<file path="src/rtl/ntt_bf_addsub.sv">
// ntt_bf_addsub: CT butterfly stage, delays a to meet the mo_mul product p, emits (a+p) and (a-p) mod Q.
// Define NTT_BF_HALVE_EN to append a divide-by-2 mod Q output stage for INTT scaling.
`ifndef DATA_WIDTH
`define DATA_WIDTH 12
`endif
`ifndef Q
`define Q 3329
`endif
`ifndef MUL_STAGE_CNT
`define MUL_STAGE_CNT 3
`endif
module ntt_bf_addsub #(
  parameter int DATA_WIDTH    = `DATA_WIDTH,
  parameter int Q             = `Q,
  parameter int MUL_STAGE_CNT = `MUL_STAGE_CNT
) (
  input  logic                  clk,
  input  logic                  rst,
  input  logic                  valid_in,
  input  logic [DATA_WIDTH-1:0] a_in,
  input  logic                  last_in,
  input  logic [DATA_WIDTH-1:0] p_in,
  output logic                  valid_out,
  output logic [DATA_WIDTH-1:0] sum_out,
  output logic [DATA_WIDTH-1:0] diff_out,
  output logic                  last_out,
  output logic                  range_err
);
  localparam int DW = DATA_WIDTH;
  localparam int N = MUL_STAGE_CNT;
  localparam logic [DW:0] QW = Q[DW:0];
  logic [DW-1:0] a_dl, sum_d, diff_d, s1_q, d1_q;
  logic v_dl, l_dl, v1_q, l1_q, err_q, err_d;
  logic [DW:0] s, d;
  generate
    if (N == 0) begin : g_nodly
      assign a_dl = a_in;
      assign v_dl = valid_in;
      assign l_dl = last_in & valid_in;
    end else begin : g_dly
      logic [DW-1:0] a_q [N];
      logic [N-1:0] v_q, l_q;
      always_ff @(posedge clk or posedge rst)
        if (rst) begin
          a_q <= '{default: '0};
          v_q <= '0;
          l_q <= '0;
        end else begin
          a_q[0] <= a_in;
          v_q[0] <= valid_in;
          l_q[0] <= last_in & valid_in;
          for (int i = 1; i < N; i++) begin
            a_q[i] <= a_q[i-1];
            v_q[i] <= v_q[i-1];
            l_q[i] <= l_q[i-1];
          end
        end
      assign a_dl = a_q[N-1];
      assign v_dl = v_q[N-1];
      assign l_dl = l_q[N-1];
    end
  endgenerate
  // d is signed in effect: bit DW set means a < p
  always_comb begin
    s = {1'b0, a_dl} + {1'b0, p_in};
    d = {1'b0, a_dl} - {1'b0, p_in};
    sum_d = DW'(s >= QW ? s - QW : s);
    diff_d = DW'(d[DW] ? d + QW : d);
    err_d = err_q | (valid_in && {1'b0, a_in} >= QW) | (v_dl && {1'b0, p_in} >= QW);
  end
  always_ff @(posedge clk or posedge rst)
    if (rst) begin
      v1_q <= 1'b0;
      l1_q <= 1'b0;
      s1_q <= '0;
      d1_q <= '0;
      err_q <= 1'b0;
    end else begin
      v1_q <= v_dl;
      l1_q <= v_dl & l_dl;
      err_q <= err_d;
      if (v_dl) begin
        s1_q <= sum_d;
        d1_q <= diff_d;
      end
    end
  assign range_err = err_q;
`ifdef NTT_BF_HALVE_EN
  function automatic logic [DW-1:0] halve(input logic [DW-1:0] x);
    logic [DW:0] t;
    t = {1'b0, x} + (x[0] ? QW : '0);
    return DW'(t >> 1);
  endfunction
  logic v2_q, l2_q;
  logic [DW-1:0] s2_q, d2_q;
  always_ff @(posedge clk or posedge rst)
    if (rst) begin
      v2_q <= 1'b0;
      l2_q <= 1'b0;
      s2_q <= '0;
      d2_q <= '0;
    end else begin
      v2_q <= v1_q;
      l2_q <= l1_q;
      if (v1_q) begin
        s2_q <= halve(s1_q);
        d2_q <= halve(d1_q);
      end
    end
  assign valid_out = v2_q;
  assign last_out = l2_q;
  assign sum_out = s2_q;
  assign diff_out = d2_q;
`else
  assign valid_out = v1_q;
  assign last_out = l1_q;
  assign sum_out = s1_q;
  assign diff_out = d1_q;
`endif
endmodule
</file>
<file path="config.mk">
export PLATFORM = ihp-sg13g2
export DESIGN_NAME = ntt_bf_addsub
export DESIGN_NICKNAME = d
export VERILOG_FILES = /design/src/rtl/ntt_bf_addsub.sv
export SDC_FILE = /design/constraint.sdc
export NUM_CORES = 1
export LEC_CHECK = 0
export BUFFER_PORTS_ARGS = -buffer_cell sg13g2_buf_2
export CORE_MARGIN = 18
export CORE_UTILIZATION = 47
export CTS_BUF_LIST = sg13g2_buf_16
export CTS_CLUSTER_DIAMETER = 200
export DETAILED_ROUTE_END_ITERATION = 10
export HOLD_SLACK_MARGIN = 0.1
export PLACE_DENSITY = 0.71
export SLEW_MARGIN = 20
export SYNTH_ARGS = -nofsm -noshare
export SYNTH_HDL_FRONTEND = slang
export SYNTH_SLANG_ARGS = --single-unit
</file>
<file path="constraint.sdc">
create_clock -name clk -period 4.27 [get_ports clk]
set_clock_uncertainty 0.15 [all_clocks]
set_input_delay 0.854 -clock clk [delete_from_list [all_inputs] [get_ports clk]]
set_output_delay 0.854 -clock clk [all_outputs]
set_load 0.02 [all_outputs]
</file>
==> metrics.md <==
| Metric | Value |
|---|---|
| Diode count | 0 |
| Full die area | 28000 um^2 |
| CTS root buf | buf_16 |
| Pwr dens | 219 nW/um^2 |
| Tmin final | 3.65 ns |
| Syn. warnings | 1 |
| Setup-failing EPs final | 0 |
| Simple-gate share of the synthesized area | ~26% |
| 1st-iter DRT viols | a little over 300 |
| Clock-pin slew on the worst setup and hold paths | 0.03 ns |
| Max-fanout violation count | 1 |
| Relative slew slack | 84.7% |
| Req. time, crit path | roughly 4.2 ns |
| Synth Register Bits | 69 |
| Violations in the final reports | max-fanout violations |
| Die height | around 170 um |
| Routed Antenna Nets | 0 |
| All-Layer GR Usage | 8.19% |
| Fmax | between 200 and 300 MHz |
| Residual DRC | 0 |
| Largest net degree at the start of global routing | 17 |
| Via count of the first global-routing pass | approximately 4300 |
| Setup bufs post-CTS | 0 |
| Seq/Total Area, Yosys | approximately two fifths |
| Compound-Gate Fraction of Synth Area | 17.7% |
| Clock Path Buffers | 2 |
| Worst-Margin Slew | 0.383 ns |
| Final Worst Setup Slack | 0.617 ns |
| GP Congestion | 0.498 |
| Commonest non-fill, non-tap cell in the layout | dfrbpq_1 |
| Reg power frac | 45.3% |
| Mean Syn Cell Area | 14.8 um^2 |
| Xor and xnor area share after synthesis | between 6 and 7% |
| Synth Flop Type | dfrbpq_1 |
| Routed wire length | 16200 um |
| DR vias | ~4200 |
| Metal2 wire length | roughly 8100 um |
| Post-DP HPWL | 12400 um |
| CP arrival | around 3.6 ns |
| Crit path kind | input pin to flop |
| Worst-Skew Late Latency | 0.21 ns |
| Syn nets | 574 |
| Avg WL per Cell | 25.0 um |
| Comb power frac | between 10% and 20% |
| Overflow after GRT | 0 |
| Slew Limit Fails | 0 |
| Net Sw Frac | 21.8% |
| Well Taps | 0 |
| Initial antenna violation count | 0 |
| CP max FO | 8 |
| Initial Util | 48.2% |
| Via-to-Cell Ratio | roughly 6.5 |
| Mapped Area | 8090 um^2 |
| WHS Path Cells | 1 |
| Num rows | 34 |
| Psw | approximately 0.47 mW |
| Largest family of logic cells by synthesized area | simple AND/OR/NAND/NOR gates |
| HP Class | flop to flop |
| Final Cycle Share | 85.5% |
| Metal4 wire len | ~1100 um |
| RSZ-0062 raised after global routing | no |
| Buffers on Ports | 54 |
| Max cap viols | 0 |
| Outcome | finished with violations |
| Leak pwr | approximately 510 nW |
| Post-synthesis mux area share | 2.24% |
| Fraction of layout cells with a size suffix above 1 | between 10% and 20% |
| H-Tree Depth | 4 |
| Startpoint Class | input pin |
| First-pass GRT wire length | roughly 27000 um |
| Die X | 167 um |
| Core ar. | 16800 um^2 |
| Worst R2R Path Depth | 15 |
| Gate count after technology mapping | roughly 550 |
| DR WL Metal3 | 7040 um |
| VDD IR max | ~2.8 mV |
| Int Power | 1.67 mW |
| Fin Setup TNS | 0 ns |
| CTS tree | built |
| I/O pin cnt | 55 |
| Clock sinks | 69 |
| P&R area growth vs syn | 20.4% |
| Fin nets | 667 |
| Distinct cells, synth | 36 |
| Crit. End Element | flop |
| Post-Place Worst Slack | 0.464 ns |
| Num CTS Buffers | 17 |
| Final Hold Viols | 0 |
| Commonest cells after routing, fill and taps aside | dfrbpq_1 (69), buf_2 (55), nor2_1 (54) |
| Clock share of power | 38.2% |
| Detailed-router iteration count before antenna repair | 5 |
-- power groups by stage --
stage | clock network [mW] | registers, mW | logic, mW
2_1_floorplan | 0 | 0.999 | 0.212
3_5_place_dp | 0 | 0.975 | 0.336
6_report | 0.818 | 0.968 | 0.353
5_1_grt | 0.857 | 0.974 | 0.389
4_1_cts | 0.829 | 0.969 | 0.353
3_3_place_gp | 0 | 0.973 | 0.329
-- flip-flops by register name, indices dropped and copies added (netlist names) --
signal,cells
valid_out,1
g_dly.l_q,3
range_err,1
a_dl,12
g_dly.a_q,24
g_dly.v_q,3
sum_out,12
diff_out,12
last_out,1
-- Yosys cell counts, drive strengths merged, types with 6 or more instances --
| master | number | area (um^2) |
|---|---|---|
| a21oi | 44 | 410 |
| dfrbpq | 69 | 3380 |
| nor3 | 22 | 214 |
| nor2 | 56 | 414 |
| and2 | 15 | 136 |
| nor2b | 6 | 54.4 |
| inv | 22 | 120 |
| nand2b | 18 | 163 |
| xor2 | 10 | 145 |
| nand2 | 40 | 290 |
| a221oi | 17 | 247 |
| a22oi | 14 | 152 |
| mux2 | 10 | 181 |
| nand4 | 11 | 120 |
| nand3b | 7 | 88.9 |
| nor4 | 13 | 185 |
| nand3 | 18 | 163 |
| o21ai | 50 | 454 |
| or2 | 8 | 74.4 |
| a21o | 13 | 167 |
| xnor2 | 25 | 363 |
| buf | 45 | 396 |
-- logic make-up after synthesis --
family | Yosys count
buffers and inverters | 67
DFF | 69
and+or+nand+nor | 227
xor gates and xnor gates | 35
muxes | 10
AOI/OAI and AO/OA | 138
-- layer usage --
layer	share of wire, %	global-route usage [%]
Metal2	50	21.1
Metal3	43	12.3
Metal4	6.7	0.504
Metal5	0.0062	0
-- what timing repair did --
action / CTS / global route
endpoints found under the hold margin: 28 / 0
hold buffers: 28 / 0
resized for setup: 0 / 0
-- through the flow --
step / total power, mW / hold slack [ns] / cells / area [um^2] / util [%]
6_report: 2.14 / 0.126 / 648 / 9750 / 58.1
5_1_grt: 2.22 / 0.118 / 648 / 9750 / 58.1
4_1_cts: 2.15 / 0.133 / 648 / 9750 / 58.1
3_5_place_dp: 1.31 / 0.0342 / 592 / 8460 / 50.4
3_3_place_gp: 1.30 / 0.0338 / 592 / 8460 / 50.4
2_1_floorplan: 1.21 / 0.0336 / 546 / 8090 / -
-- layout make-up --
type	instances	area (um^2)
Clock buffer	17	771
Clock inverter	11	59.9
Fill cell	907	7030
Inverter	22	120
Multi-Input combinational cell	410	4200
Sequential cell	69	3380
Timing Repair Buffer	119	1220
-- final timing paths --
check,startpoint,end,slack [ns]
setup / recovery,p_in[0],sum_out[6],0.62
max in group asynchronous,rst,sum_out[9],2.43
hold / removal,g_dly.l_q[2],last_out,0.13
setup reg to reg,a_dl[1],sum_out[6],1.05
hold reg to reg,g_dly.l_q[2],last_out,0.13
min in group asynchronous,rst,a_dl[0],0.84
-- worst max-delay path: stages --
cell and delay (ns):
buf_2 0.09, a21o_1 0.13, a221oi_1 0.27, or2_1 0.24
a22oi_1 0.12, nor4_2 0.23, and4_1 0.22, nor4_2 0.07
a221oi_1 0.24, or2_2 0.17, a221oi_1 0.10, nor4_2 0.37
nand3_1 0.21, xor2_1 0.15, mux2_1 0.12
(Power assumes the default switching activity.)
